==> src/rtl/core_run_monitor.sv <==
// Run-control monitor: halt-event/timeout capture, post-halt drain window, retire counter and
// optional writeback trace buffer (enabled by defining CORE_RUN_MONITOR_TRACE_EN).
module core_run_monitor #(
  parameter int unsigned N_EVT        = 2,
  parameter int unsigned CNT_W        = 32,
  parameter int unsigned TIMEOUT      = 100,
  parameter int unsigned DRAIN_CYCLES = 4,
  parameter int unsigned DEPTH        = 16
) (
  input  logic                       i_clk,
  input  logic                       i_rst,
  input  logic [N_EVT-1:0]           i_evt_pulse,
  input  logic [31:0]                i_halt_pc_in,
  input  logic                       i_wb_wen,
  input  logic [4:0]                 i_wb_rd,
  input  logic [31:0]                i_wb_data,
  input  logic [$clog2(DEPTH)-1:0]   i_trc_idx,
  output logic                       o_done,
  output logic                       o_halted,
  output logic                       o_timed_out,
  output logic [$clog2(N_EVT)-1:0]   o_halt_cause,
  output logic [31:0]                o_halt_pc,
  output logic [CNT_W-1:0]           o_cycles,
  output logic [CNT_W-1:0]           o_retired,
  output logic [$clog2(DEPTH):0]     o_trc_count,
  output logic [36:0]                o_trc_rdata
);

  localparam int unsigned EVT_W = $clog2(N_EVT);
  localparam int unsigned PTR_W = $clog2(DEPTH);

  typedef enum logic [1:0] {StRun, StDrain, StDone} state_e;

  state_e             r_state;
  logic               r_done;
  logic               r_halted;
  logic               r_timed_out;
  logic [EVT_W-1:0]   r_halt_cause;
  logic [31:0]        r_halt_pc;
  logic [CNT_W-1:0]   r_cycles;
  logic [CNT_W-1:0]   r_retired;
  logic [CNT_W-1:0]   r_drain_cnt;

  logic               w_evt_any;
  logic               w_timeout;
  logic               w_wb_qual;
  logic [EVT_W-1:0]   w_evt_idx;

  // Scan downward so the lowest set index is the last one assigned.
  always_comb begin
    w_evt_idx = '0;
    for (int i = N_EVT - 1; i >= 0; i--) begin
      if (i_evt_pulse[i]) w_evt_idx = EVT_W'(i);
    end
  end

  assign w_evt_any = |i_evt_pulse;
  assign w_timeout = (r_cycles == CNT_W'(TIMEOUT - 1));
  assign w_wb_qual = i_wb_wen && (i_wb_rd != 5'd0) && (r_state != StDone);

  always_ff @(posedge i_clk) begin
    if (i_rst) begin
      r_state      <= StRun;
      r_done       <= 1'b0;
      r_halted     <= 1'b0;
      r_timed_out  <= 1'b0;
      r_halt_cause <= '0;
      r_halt_pc    <= '0;
      r_cycles     <= '0;
      r_retired    <= '0;
      r_drain_cnt  <= '0;
    end else begin
      if (w_wb_qual) r_retired <= r_retired + CNT_W'(1);
      unique case (r_state)
        StRun: begin
          r_cycles <= r_cycles + CNT_W'(1);
          if (w_evt_any || w_timeout) begin
            r_halted    <= 1'b1;
            r_drain_cnt <= CNT_W'(DRAIN_CYCLES);
            if (w_evt_any) begin
              r_halt_cause <= w_evt_idx;
              r_halt_pc    <= i_halt_pc_in;
            end else begin
              r_timed_out <= 1'b1;
            end
            if (DRAIN_CYCLES == 0) begin
              r_state <= StDone;
              r_done  <= 1'b1;
            end else begin
              r_state <= StDrain;
            end
          end
        end
        StDrain: begin
          r_drain_cnt <= r_drain_cnt - CNT_W'(1);
          if (r_drain_cnt == CNT_W'(1)) begin
            r_state <= StDone;
            r_done  <= 1'b1;
          end
        end
        StDone: begin
        end
        default: r_state <= StRun;
      endcase
    end
  end

  assign o_done       = r_done;
  assign o_halted     = r_halted;
  assign o_timed_out  = r_timed_out;
  assign o_halt_cause = r_halt_cause;
  assign o_halt_pc    = r_halt_pc;
  assign o_cycles     = r_cycles;
  assign o_retired    = r_retired;

`ifdef CORE_RUN_MONITOR_TRACE_EN
  localparam logic [PTR_W:0] TRC_FULL = (PTR_W + 1)'(DEPTH);

  logic [36:0]      r_mem [DEPTH];
  logic [PTR_W-1:0] r_wr_ptr;
  logic [PTR_W:0]   r_trc_count;
  logic [36:0]      r_trc_rdata;
  logic [PTR_W-1:0] w_rd_addr;

  // Index 0 maps to the oldest valid entry; truncation gives the mod-DEPTH wrap.
  assign w_rd_addr = r_wr_ptr - r_trc_count[PTR_W-1:0] + i_trc_idx;

  always_ff @(posedge i_clk) begin
    if (w_wb_qual) r_mem[r_wr_ptr] <= {i_wb_rd, i_wb_data};
  end

  always_ff @(posedge i_clk) begin
    if (i_rst) begin
      r_wr_ptr    <= '0;
      r_trc_count <= '0;
      r_trc_rdata <= '0;
    end else begin
      if (w_wb_qual) begin
        r_wr_ptr <= r_wr_ptr + PTR_W'(1);
        if (r_trc_count != TRC_FULL) r_trc_count <= r_trc_count + (PTR_W + 1)'(1);
      end
      r_trc_rdata <= ({1'b0, i_trc_idx} < r_trc_count) ? r_mem[w_rd_addr] : '0;
    end
  end

  assign o_trc_count = r_trc_count;
  assign o_trc_rdata = r_trc_rdata;
`else
  logic w_unused_trace;
  assign w_unused_trace = ^{i_trc_idx, i_wb_data};
  assign o_trc_count    = '0;
  assign o_trc_rdata    = '0;
`endif

endmodule

==> config.mk <==
export PLATFORM = asap7
export DESIGN_NAME = core_run_monitor
export DESIGN_NICKNAME = d
export VERILOG_FILES = /design/src/rtl/core_run_monitor.sv
export SDC_FILE = /design/constraint.sdc
export NUM_CORES = 1
export LEC_CHECK = 0
export ABC_AREA = 1
export ABC_CLOCK_PERIOD_IN_PS = 380
export BUFFER_PORTS_ARGS = -buffer_cell BUFx4_ASAP7_75t_R
export CORE_MARGIN = 0.75
export CORE_UTILIZATION = 32
export CORNER = WC
export CTS_BUF_LIST = BUFx16f_ASAP7_75t_R
export DETAILED_ROUTE_END_ITERATION = 6
export GPL_TIMING_DRIVEN = 0
export HOLD_SLACK_MARGIN = 6.0
export SLEW_MARGIN = 25
export SYNTH_ARGS = -nofsm -noshare
export SYNTH_HDL_FRONTEND = slang
export SYNTH_SLANG_ARGS = --single-unit
==> constraint.sdc <==
# times in ps, capacitances in fF
create_clock -name i_clk -period 380 [get_ports i_clk]
set_input_delay 38 -clock i_clk [delete_from_list [all_inputs] [get_ports i_clk]]
set_output_delay 38 -clock i_clk [all_outputs]
set_load 2 [all_outputs]
==> summary.txt, run 1 <==
Floorplanning
  • Boundary Pins: 220
  • Starting utilization of the core area: 32.4%
  • Placement row count: 71
  • Die area: 434 um^2
  • Die Y: 20.8 um
  • Core region area: 370 um^2
  • Horizontal extent of the die: 20.8 um

CTS
  • TritonCTS clock tree: done
  • Clk sinks: 134
  • CTS buffer count: 17
  • Number of hold-repair buffers added at the cts stage: 0
  • Clock input transition at the sequential cells of the worst setup and hold paths: 17 ps
  • H-Tree Level Count: 4
  • Clock Path Buffers: 2
  • CTS root buffer: BUFx16f_ASAP7_75t_R
  • Clk Latency, worst-skew pair: 84 ps

Timing
  • Post-route worst hold slack: 17.1 ps
  • Period utilisation layout: 109%
  • Setup-violating endpoint count in the final report: 101
  • Final period demand of the worst path: 415 ps
  • Setup repair after global routing missed its margin: true
  • Maximum frequency from static timing analysis: 2410 MHz
  • Worst rel slew slack: 55.4%
  • Worst Max-Slew Pin Slew: 143 ps
  • Worst clock skew: 7.10 ps
  • Fin. Hold Viols: 0
  • Setup ws final: -35.4 ps
  • Final Slew Violations: 0

Cells and area
  • Net count, final: 1423
  • Layout cell share with drive strength beyond 1: 45.2%
  • Layout Cells excl Fill: 1500
  • Final core area utilization: 44.2%
  • Fill cells: 1910
  • Area Overhead vs Synth: 36.7%
  • Inserted Diodes: 0
  • Top library cells by usage in the layout, fill and taps aside: BUFx2_ASAP7_75t_R (167), INVx1_ASAP7_75t_R (148), BUFx4_ASAP7_75t_R (140)
  • Most frequent standard cell in the layout excluding fill and tap cells: BUFx2_ASAP7_75t_R

Power and ir drop
  • Net switching component of the power: 326 uW
  • Clock Power Share: 42.6%
  • Internal cell power: 814 uW
  • Sequential power share: 32.7%
  • Peak supply drop: 4.27 mV
  • Share of total power in combinational logic: 24.8%
  • Leakage: 2.39 uW
  • Power per cell area: 6990 nW/um^2
  • Total design power: 1140 uW
  • Proportion of total power due to net switching: 28.6%

Logic synthesis
  • Sequential share of the synthesized area: 32.7%
  • Share of the synthesized area in the top cell type: 32.7%
  • Unique masters post-synth: 31
  • Post-synthesis average cell area: 0.116 um^2
  • Number of warning messages in the yosys log: 1
  • Cell area after synthesis: 120 um^2
  • Post-synthesis cell count: 1030
  • Synthesized flop and latch total: 134
  • Proportion of register bits with asynchronous set or reset after synthesis: 0%
  • Largest cells by area after synthesis: DFFHQNx1_ASAP7_75t_R (33%), NOR2x1_ASAP7_75t_R (9.1%), NAND2x1_ASAP7_75t_R (7.2%)
  • Most area-hungry cell type in the Yosys netlist: DFFHQNx1_ASAP7_75t_R
  • Most common flop cell mapped by yosys: DFFHQNx1_ASAP7_75t_R

Global route
  • Maximum number of pins on one net before global-route repair: 17
  • Global-route usage over all layers: 7.69%
  • Via count of the first global-routing pass: 8581
  • Global route total overflow: 0
  • Global-route wire length before repair: 4280 um

Placement
  • Placed wire-length estimate: 1980 um
  • Count of input and output buffers: 140
  • Final Wtd Congestion: 0.548
  • Worst Setup Slack post-DPL: -98.3 ps
  • Placed cell count: 1353

Worst setup path
  • Critical Path Max Stage Delay: 78 ps
  • Worst Path Arrival: 470 ps
  • End of the worst register-to-register path: r_drain_cnt[3]$_SDFFE_PP0P_
  • Endpoint class of the critical path: flip-flop
  • CP bufs+invs: 2
  • Startpoint of the lowest-slack register-to-register path: o_cycles[22]$_SDFFE_PP0P_
  • Crit path max-delay family: compound AO/OA/AOI/OAI gates
  • Crit. path cell count: 10
  • Required time reported for the critical path endpoint: 435 ps
  • Worst-path cell with the longest stage delay: DFFHQNx1_ASAP7_75t_R
  • Largest fanout on the critical path: 5
  • FF-to-FF setup slack: -35 ps
  • Worst setup path class: reg2reg
  • Most repeated library cell on the critical path: NAND2x2_ASAP7_75t_R
  • Depth of the worst register-to-register path: 10
  • Cells along the critical path: BUFx6f -> NAND2x2 -> NOR2x1 -> AND2x2 -> NAND2x2 -> OAI21x1 -> AOI21x1 -> BUFx12 -> NAND2x2 -> AOI21x1
  • Type of element launching the critical path: flip-flop

Routing
  • DRC violation count after routing: 0
  • Average wire per standard cell: 1.81 um
  • Via count: 9170
  • Detailed-routed wire length on M3: 1270 um
  • Post-detailed-route count of antenna-violating nets: 0
  • Wire length on M4: 226 um
  • Number of detailed-route iterations in the first pass: 4
  • DRC marker count from the first detailed-route iteration: 124
  • Post-route M2 wirelength: 1130 um
  • Wire length reported by the detailed router: 2710 um
  • Via density: 6.11

Min path
  • Number of cells traversed by the worst hold path: 3
  • Hold WC Path Type: in2reg
  • Min-Delay Endpoint: o_cycles[0]$_SDFFE_PP0P_
  • Worst min-delay path startpoint: i_rst

Outcome
  • Failing checks: setup timing
  • Result of the run: finished with violations

Job
  • Maxcap violations: 0
[Yosys cell counts, drive strengths merged, types with 21 or more instances]
library cell  number
OR3               41
OAI21             29
INV              159
NOR2             136
AO21              29
OA211             37
AND3              55
BUF              113
NOR3              21
NAND2            120
AOI21             44
DFFHQN           134
NAND3             24
AND2              41
[final cells by class]
type                       count  area (um^2)  share of cell area, %
timing repair buffer         257         24.8                   15.2
inverter                     159         7.25                   4.43
tie                           42         1.84                   1.12
multi-input combinational    623         69.1                   42.3
tap                          142         4.14                   2.53
sequential                   134         39.1                   23.9
clock buffer                  22         7.06                   4.32
clock inverter                10         1.08                  0.660
buffer                       111         9.20                   5.63
[kinds of logic (layout without fill, tap and decap cells)]
group | count (synthesis) | count (layout) | share of synthesized area [%]
simple gates | 452 | 452 | 37.6
buf+inv | 272 | 559 | 13.5
compound gates | 165 | 165 | 15.4
flops | 134 | 134 | 32.7
other cells | 1 | 42 | 0.0366
xor+xnor | 6 | 6 | 0.804
[flip-flops by register name (all words and copies together) (netlist names)]
signal	count
o_cycles	32
r_state	2
o_done	1
o_timed_out	1
o_halt_pc	32
o_halt_cause	1
o_retired	32
r_drain_cnt	32
o_halted	1
[tightest hold or removal path, cell delays in order]
cell                delay, ps
BUFx2_ASAP7_75t_R          37
AO21x1_ASAP7_75t_R         30
NOR2x1_ASAP7_75t_R         12
[layer usage]
| layer | part of all wire, % | up-vias | global-route usage, % |
|---|---|---|---|
| M3 | 47 | 400 | 14.8 |
| M6 | 0 | 0 | 0 |
| M4 | 8.3 | 95 | 2.55 |
| M2 | 42 | 4898 | 18.0 |
| M7 | 0 | - | 0 |
| M1 | - | 3777 | - |
| M5 | 3.4 | 0 | 2.20 |
[worst max-delay path by stage]
stage	endpoint	slack, ps	start
after floorplan	r_drain_cnt[0]$_SDFFE_PP0P_	-38	o_cycles[0]$_SDFFE_PP0P_
after detailed placement	r_drain_cnt[0]$_SDFFE_PP0P_	-98	o_cycles[23]$_SDFFE_PP0P_
final	r_drain_cnt[3]$_SDFFE_PP0P_	-35	o_cycles[22]$_SDFFE_PP0P_
after global routing	r_drain_cnt[8]$_SDFFE_PP0P_	-47	o_cycles[11]$_SDFFE_PP0P_
after global placement	r_drain_cnt[0]$_SDFFE_PP0P_	-99	o_cycles[23]$_SDFFE_PP0P_
after CTS	r_drain_cnt[8]$_SDFFE_PP0P_	-31	o_cycles[12]$_SDFFE_PP0P_
[per-stage QoR]
step / instance area (um^2) / setup TNS, ps
floorplan: 122 / -860
global placement: 141 / -4027
detailed placement: 141 / -4138
CTS: 160 / -908
global route: 164 / -2616
finish: 164 / -1202
[power groups by stage]
stage                     Sequential (uW)  Clock, uW  Combinational, uW
after floorplan                       382          0                201
after global placement                384          0                248
after detailed placement              384          0                250
after CTS                             374        491                271
after global routing                  374        503                297
final                                 373        486                283
[what timing repair did]
action | 4_1_cts | 5_1_grt
setup buffers | 96 | 20
resized for setup | 62 | 48
cloned | 2 | 0
pin swaps | 62 | 64
setup endpoints to repair | 112 | 108
No activity file was read; power rests on OpenSTA's default activity.
==> run 2: changes to the inputs <==
--- a/config.mk
+++ b/config.mk
@@ -15,6 +15,7 @@
 export DETAILED_ROUTE_END_ITERATION = 6
 export GPL_TIMING_DRIVEN = 0
 export HOLD_SLACK_MARGIN = 6.0
+export PLACE_DENSITY_LB_ADDON = 0.3
 export SLEW_MARGIN = 25
 export SYNTH_ARGS = -nofsm -noshare
 export SYNTH_HDL_FRONTEND = slang
==> summary.txt, run 2 (synthesized netlist as in run 1, its figures left out) <==
Cells and area
  • Most frequent standard cell in the layout excluding fill and tap cells: INVx1_ASAP7_75t_R
  • Final instance area: 162 um^2
  • Fill cells: 1890
  • Area Overhead vs Synth: 35.7%
  • Net count, final: 1415
  • Inserted Diodes: 0
  • Layout Cells excl Fill: 1492
  • Final core area utilization: 43.9%
  • Layout cell share with drive strength beyond 1: 44.1%
  • Top library cells by usage in the layout, fill and taps aside: INVx1_ASAP7_75t_R (149), BUFx4_ASAP7_75t_R (140), BUFx2_ASAP7_75t_R (138)

Routing
  • Post-detailed-route count of antenna-violating nets: 0
  • Via count: 9112
  • Wire length reported by the detailed router: 2730 um
  • Average wire per standard cell: 1.83 um
  • Post-route M2 wirelength: 1140 um
  • DRC violation count after routing: 0
  • Detailed-routed wire length on M3: 1280 um
  • Number of detailed-route iterations in the first pass: 4
  • DRC marker count from the first detailed-route iteration: 84
  • Via density: 6.11
  • Wire length on M4: 214 um

Timing
  • Fin. Hold Viols: 0
  • Setup-violating endpoint count in the final report: 71
  • Worst rel slew slack: 59.5%
  • Setup repair after global routing missed its margin: true
  • Setup ws final: -26.9 ps
  • Worst clock skew: 8.84 ps
  • Maximum frequency from static timing analysis: 2460 MHz
  • Final Slew Violations: 0
  • Period utilisation layout: 107%
  • Worst Max-Slew Pin Slew: 130 ps
  • Final period demand of the worst path: 407 ps

CTS
  • Clk Latency, worst-skew pair: 86 ps
  • Clock input transition at the sequential cells of the worst setup and hold paths: 19 ps
  • Clk sinks: 134
  • Clock Path Buffers: 2
  • Number of hold-repair buffers added at the cts stage: 0
  • H-Tree Level Count: 4
  • CTS buffer count: 17
  • TritonCTS clock tree: done
  • CTS root buffer: BUFx16f_ASAP7_75t_R

Global route
  • Maximum number of pins on one net before global-route repair: 17
  • Global route total overflow: 0
  • Global-route wire length before repair: 4250 um
  • Global-route usage over all layers: 7.67%
  • Via count of the first global-routing pass: 8604

Power and ir drop
  • Leakage: 2.37 uW
  • Clock Power Share: 41.3%
  • Power per cell area: 6870 nW/um^2
  • Peak supply drop: 3.69 mV
  • Sequential power share: 33.5%
  • Proportion of total power due to net switching: 29.2%
  • Net switching component of the power: 325 uW
  • Internal cell power: 788 uW
  • Total design power: 1120 uW
  • Share of total power in combinational logic: 25.3%

Worst setup path
  • CP bufs+invs: 3
  • Crit path max-delay family: simple AND/OR/NAND/NOR gates
  • Type of element launching the critical path: flip-flop
  • Worst Path Arrival: 466 ps
  • Endpoint class of the critical path: flip-flop
  • Largest fanout on the critical path: 7
  • Cells along the critical path: BUFx6f -> NAND2x2 -> NOR2x1 -> AND2x2 -> NAND2x1 -> OAI21x1 -> BUFx6f -> NAND2x2 -> NAND2x2 -> BUFx6f -> NOR3x1
  • Worst setup path class: reg2reg
  • Critical Path Max Stage Delay: 79 ps
  • Required time reported for the critical path endpoint: 439 ps
  • Worst-path cell with the longest stage delay: DFFHQNx1_ASAP7_75t_R

Floorplanning
  • Placement row count: 71
  • Horizontal extent of the die: 20.8 um
  • Core region area: 370 um^2
  • Boundary Pins: 220
  • Starting utilization of the core area: 32.4%
  • Die area: 434 um^2
  • Die Y: 20.8 um

Placement
  • Placed cell count: 1353
  • Placed wire-length estimate: 1980 um
  • Final Wtd Congestion: 0.546
  • Count of input and output buffers: 140
  • Area after detailed placement: 141 um^2
  • Worst Setup Slack post-DPL: -99.0 ps

Outcome
  • Failing checks: setup timing
  • Result of the run: finished with violations

Min path
  • Hold WC Path Type: in2reg

Job
  • Maxcap violations: 0
==> run 2: routing by layer <==
metal | up-vias | GRT usage (%) | part of all wire (%)
M7 | - | 0 | 0
M6 | 0 | 0 | 0
M5 | 0 | 2.47 | 3.7
M4 | 109 | 2.43 | 7.8
M3 | 416 | 14.6 | 47
M2 | 4824 | 18.0 | 42
M1 | 3763 | - | -
==> run 2: power by group through the flow <==
stage	Clock (uW)	Combinational (uW)	Sequential, uW
after global placement	0	248	384
after CTS	465	270	373
after detailed placement	0	250	384
final	460	282	373
after floorplan	0	201	382
after global routing	477	296	374
==> run 2: metrics by stage <==
step | hold WS (ps) | setup TNS [ps]
after floorplan | 76.4 | -860
after global placement | 79.3 | -4137
after detailed placement | 79.7 | -4259
after CTS | 15.7 | -887
after global routing | 18.0 | -2157
final | 13.9 | -972
==> run 2: what timing repair did <==
item / 4_1_cts / 5_1_grt
pin swaps: 61 / 68
endpoints found under the setup margin: 112 / 115
setup buffers: 89 / 30
hold endpoints to repair: 0 / 0
resized for setup: 45 / 81
gates cloned: 2 / 4
==> run 2: cell type report <==
class,instances,area [um^2],share of cell area (%)
Tie cell,42,1.84,1.13
Clock buffer,20,6.42,3.95
Inverter,159,7.23,4.45
Buffer,95,8.53,5.25
Clock inverter,12,1.24,0.763
Sequential cell,134,39.1,24.1
Timing Repair Buffer,265,25.6,15.8
Tap cell,142,4.14,2.55
Multi-Input combinational cell,623,68.3,42.0
==> run 2: worst reg2reg max path: cells and delay by family (launching register included) <==
kind	cells	stage delay (ps)
buffers and inverters	3	120
DFF	1	79
AOI/OAI and AO/OA	1	25
and+or+nand+nor	7	156
==> run 2: path summary, 6_finish.rpt <==
check,start,endpoint,slack (ps),cells after the start
setup / recovery,o_cycles[11]$_SDFFE_PP0P_,r_drain_cnt[25]$_SDFFE_PP0P_,-27,11
hold / removal,i_rst,o_retired[21]$_SDFFE_PP0P_,14,3
setup reg to reg,o_cycles[11]$_SDFFE_PP0P_,r_drain_cnt[25]$_SDFFE_PP0P_,-27,11
hold reg to reg,o_halted$_SDFFE_PP0P_,o_halted$_SDFFE_PP0P_,79,1
==> run 3: changes to the inputs <==
--- a/config.mk
+++ b/config.mk
@@ -8,8 +8,9 @@
 export ABC_AREA = 1
 export ABC_CLOCK_PERIOD_IN_PS = 380
 export BUFFER_PORTS_ARGS = -buffer_cell BUFx4_ASAP7_75t_R
+export CAP_MARGIN = 20
 export CORE_MARGIN = 0.75
-export CORE_UTILIZATION = 32
+export CORE_UTILIZATION = 40
 export CORNER = WC
 export CTS_BUF_LIST = BUFx16f_ASAP7_75t_R
 export DETAILED_ROUTE_END_ITERATION = 6
==> summary.txt, run 3 (synthesized netlist as in run 1, its figures left out) <==
Worst setup path
  • Largest fanout on the critical path: 5
  • Depth of the worst register-to-register path: 9
  • Startpoint of the lowest-slack register-to-register path: o_cycles[4]$_SDFFE_PP0P_
  • Crit path max-delay family: simple AND/OR/NAND/NOR gates
  • Required time reported for the critical path endpoint: 435 ps
  • Endpoint class of the critical path: flip-flop
  • Crit. path cell count: 9
  • Worst Path Arrival: 460 ps
  • Critical Path Max Stage Delay: 97 ps
  • Type of element launching the critical path: flip-flop
  • Worst-path cell with the longest stage delay: DFFHQNx1_ASAP7_75t_R
  • Worst setup startpoint: o_cycles[4]$_SDFFE_PP0P_
  • Cells along the critical path: AND2x2 -> NAND2x1 -> NOR2x1 -> NAND2x1 -> OAI21x1 -> AOI21x1 -> BUFx12 -> NAND2x2 -> AOI21x1
  • Worst setup path class: reg2reg
  • CP bufs+invs: 1

CTS
  • CTS buffer count: 17
  • Clk sinks: 134
  • CTS root buffer: BUFx16f_ASAP7_75t_R
  • TritonCTS clock tree: done
  • Clk Latency, worst-skew pair: 84 ps
  • Number of hold-repair buffers added at the cts stage: 0
  • Clock input transition at the sequential cells of the worst setup and hold paths: 17 ps
  • Clock Path Buffers: 2
  • H-Tree Level Count: 4

Floorplanning
  • Die area: 353 um^2
  • Boundary Pins: 220
  • Placement row count: 63
  • Core region area: 294 um^2
  • Starting utilization of the core area: 40.7%
  • Horizontal extent of the die: 18.8 um
  • Die Y: 18.8 um

Placement
  • Placed cell count: 1337
  • Final Wtd Congestion: 0.570
  • Placed wire-length estimate: 1880 um
  • Worst Setup Slack post-DPL: -95.6 ps
  • Count of input and output buffers: 140

Timing
  • Setup-violating endpoint count in the final report: 88
  • Period utilisation layout: 107%
  • Maximum frequency from static timing analysis: 2470 MHz
  • Worst Max-Slew Pin Slew: 133 ps
  • Fin. Hold Viols: 0
  • Final Slew Violations: 0
  • Setup ws final: -24.8 ps
  • Final period demand of the worst path: 405 ps
  • Worst clock skew: 8.71 ps
  • Worst rel slew slack: 58.4%
  • Setup repair after global routing missed its margin: true

Routing
  • DRC violation count after routing: 0
  • Number of detailed-route iterations in the first pass: 4
  • Wire length reported by the detailed router: 2650 um
  • Via count: 9285
  • Average wire per standard cell: 1.79 um
  • DRC marker count from the first detailed-route iteration: 99
  • Via density: 6.27
  • Post-detailed-route count of antenna-violating nets: 0

Cells and area
  • Most frequent standard cell in the layout excluding fill and tap cells: BUFx2_ASAP7_75t_R
  • Final core area utilization: 55.6%
  • Top library cells by usage in the layout, fill and taps aside: BUFx2_ASAP7_75t_R (161), INVx1_ASAP7_75t_R (147), BUFx4_ASAP7_75t_R (140)
  • Area Overhead vs Synth: 36.5%
  • Inserted Diodes: 0
  • Net count, final: 1420
  • Layout Cells excl Fill: 1481
  • Fill cells: 1523
  • Layout cell share with drive strength beyond 1: 45.4%

Global route
  • Via count of the first global-routing pass: 8557
  • Global route total overflow: 0
  • Global-route usage over all layers: 9.04%
  • Global-route wire length before repair: 4090 um
  • Maximum number of pins on one net before global-route repair: 17

Min path
  • Hold WC Path Type: in2reg
  • Number of cells traversed by the worst hold path: 3
  • Worst min-delay path startpoint: i_rst

Power and ir drop
  • Power per cell area: 6890 nW/um^2
  • Net switching component of the power: 333 uW
  • Proportion of total power due to net switching: 29.6%
  • Internal cell power: 790 uW
  • Leakage: 2.38 uW
  • Sequential power share: 33.2%
  • Clock Power Share: 42.0%
  • Share of total power in combinational logic: 24.9%
  • Peak supply drop: 4.46 mV

Outcome
  • Failing checks: setup timing
  • Result of the run: finished with violations

Job
  • Maxcap violations: 0
[run 3: cell types whose count changed in the layout (fill, tap and decap cells not counted), sizes merged]
| cell | delta |
|---|---|
| CKINVDC | +2 |
| INV | -2 |
| BUF | +5 |
[run 3: power groups by stage]
stage	Combinational [uW]	Sequential [uW]	Clock [uW]
after floorplan	201	382	0
after global placement	247	384	0
after detailed placement	249	384	0
after CTS	264	374	475
after global routing	293	374	487
final	280	373	472
[run 3: metrics by stage]
step	TNS, ps	cell area, um^2	hold slack [ps]	power (uW)
after detailed placement	-4024	140	80.9	633
after floorplan	-860	122	76.4	583
after global routing	-2128	163	23.6	1150
after global placement	-3880	140	78.6	631
after CTS	-710	158	18.9	1110
final	-737	163	20.8	1130
[run 3: timing repair]
item | CTS | global route
pin swaps | 65 | 64
endpoints found under the setup margin | 113 | 110
gates resized for setup | 58 | 50
cloned | 2 | 0
setup buffers | 79 | 36
[run 3: routing by layer]
layer	track usage (%)	wire length, um
M3	18.3	1290
M6	0	0
M4	2.34	239
M7	0	0
M5	2.08	75
M2	21.3	1040
[run 3: cell type report]
| class | count | area (um^2) | share of cell area, % |
|---|---|---|---|
| tap | 126 | 3.67 | 2.25 |
| inverter | 159 | 7.23 | 4.43 |
| tie | 42 | 1.84 | 1.12 |
| clock buffer | 20 | 6.42 | 3.93 |
| sequential | 134 | 39.1 | 23.9 |
| multi-input combinational | 623 | 69.3 | 42.4 |
| clock inverter | 12 | 1.87 | 1.14 |
| buffer | 109 | 9.04 | 5.53 |
| timing repair buffer | 256 | 24.9 | 15.2 |
[run 3: final timing paths]
path | slack (ps) | endpoint
setup / recovery | -25 | r_drain_cnt[5]$_SDFFE_PP0P_
hold / removal | 21 | o_cycles[0]$_SDFFE_PP0P_
setup reg to reg | -25 | r_drain_cnt[5]$_SDFFE_PP0P_
hold reg to reg | 80 | o_timed_out$_SDFFE_PP0P_
[run 3: worst register-to-register path, delay by kind of cell (launching register included)]
family                 cells  stage delay (ps)
and+or+nand+nor            5              124
buffers and inverters      1               57
AOI/OAI and AO/OA          3              100
DFF                        1               97
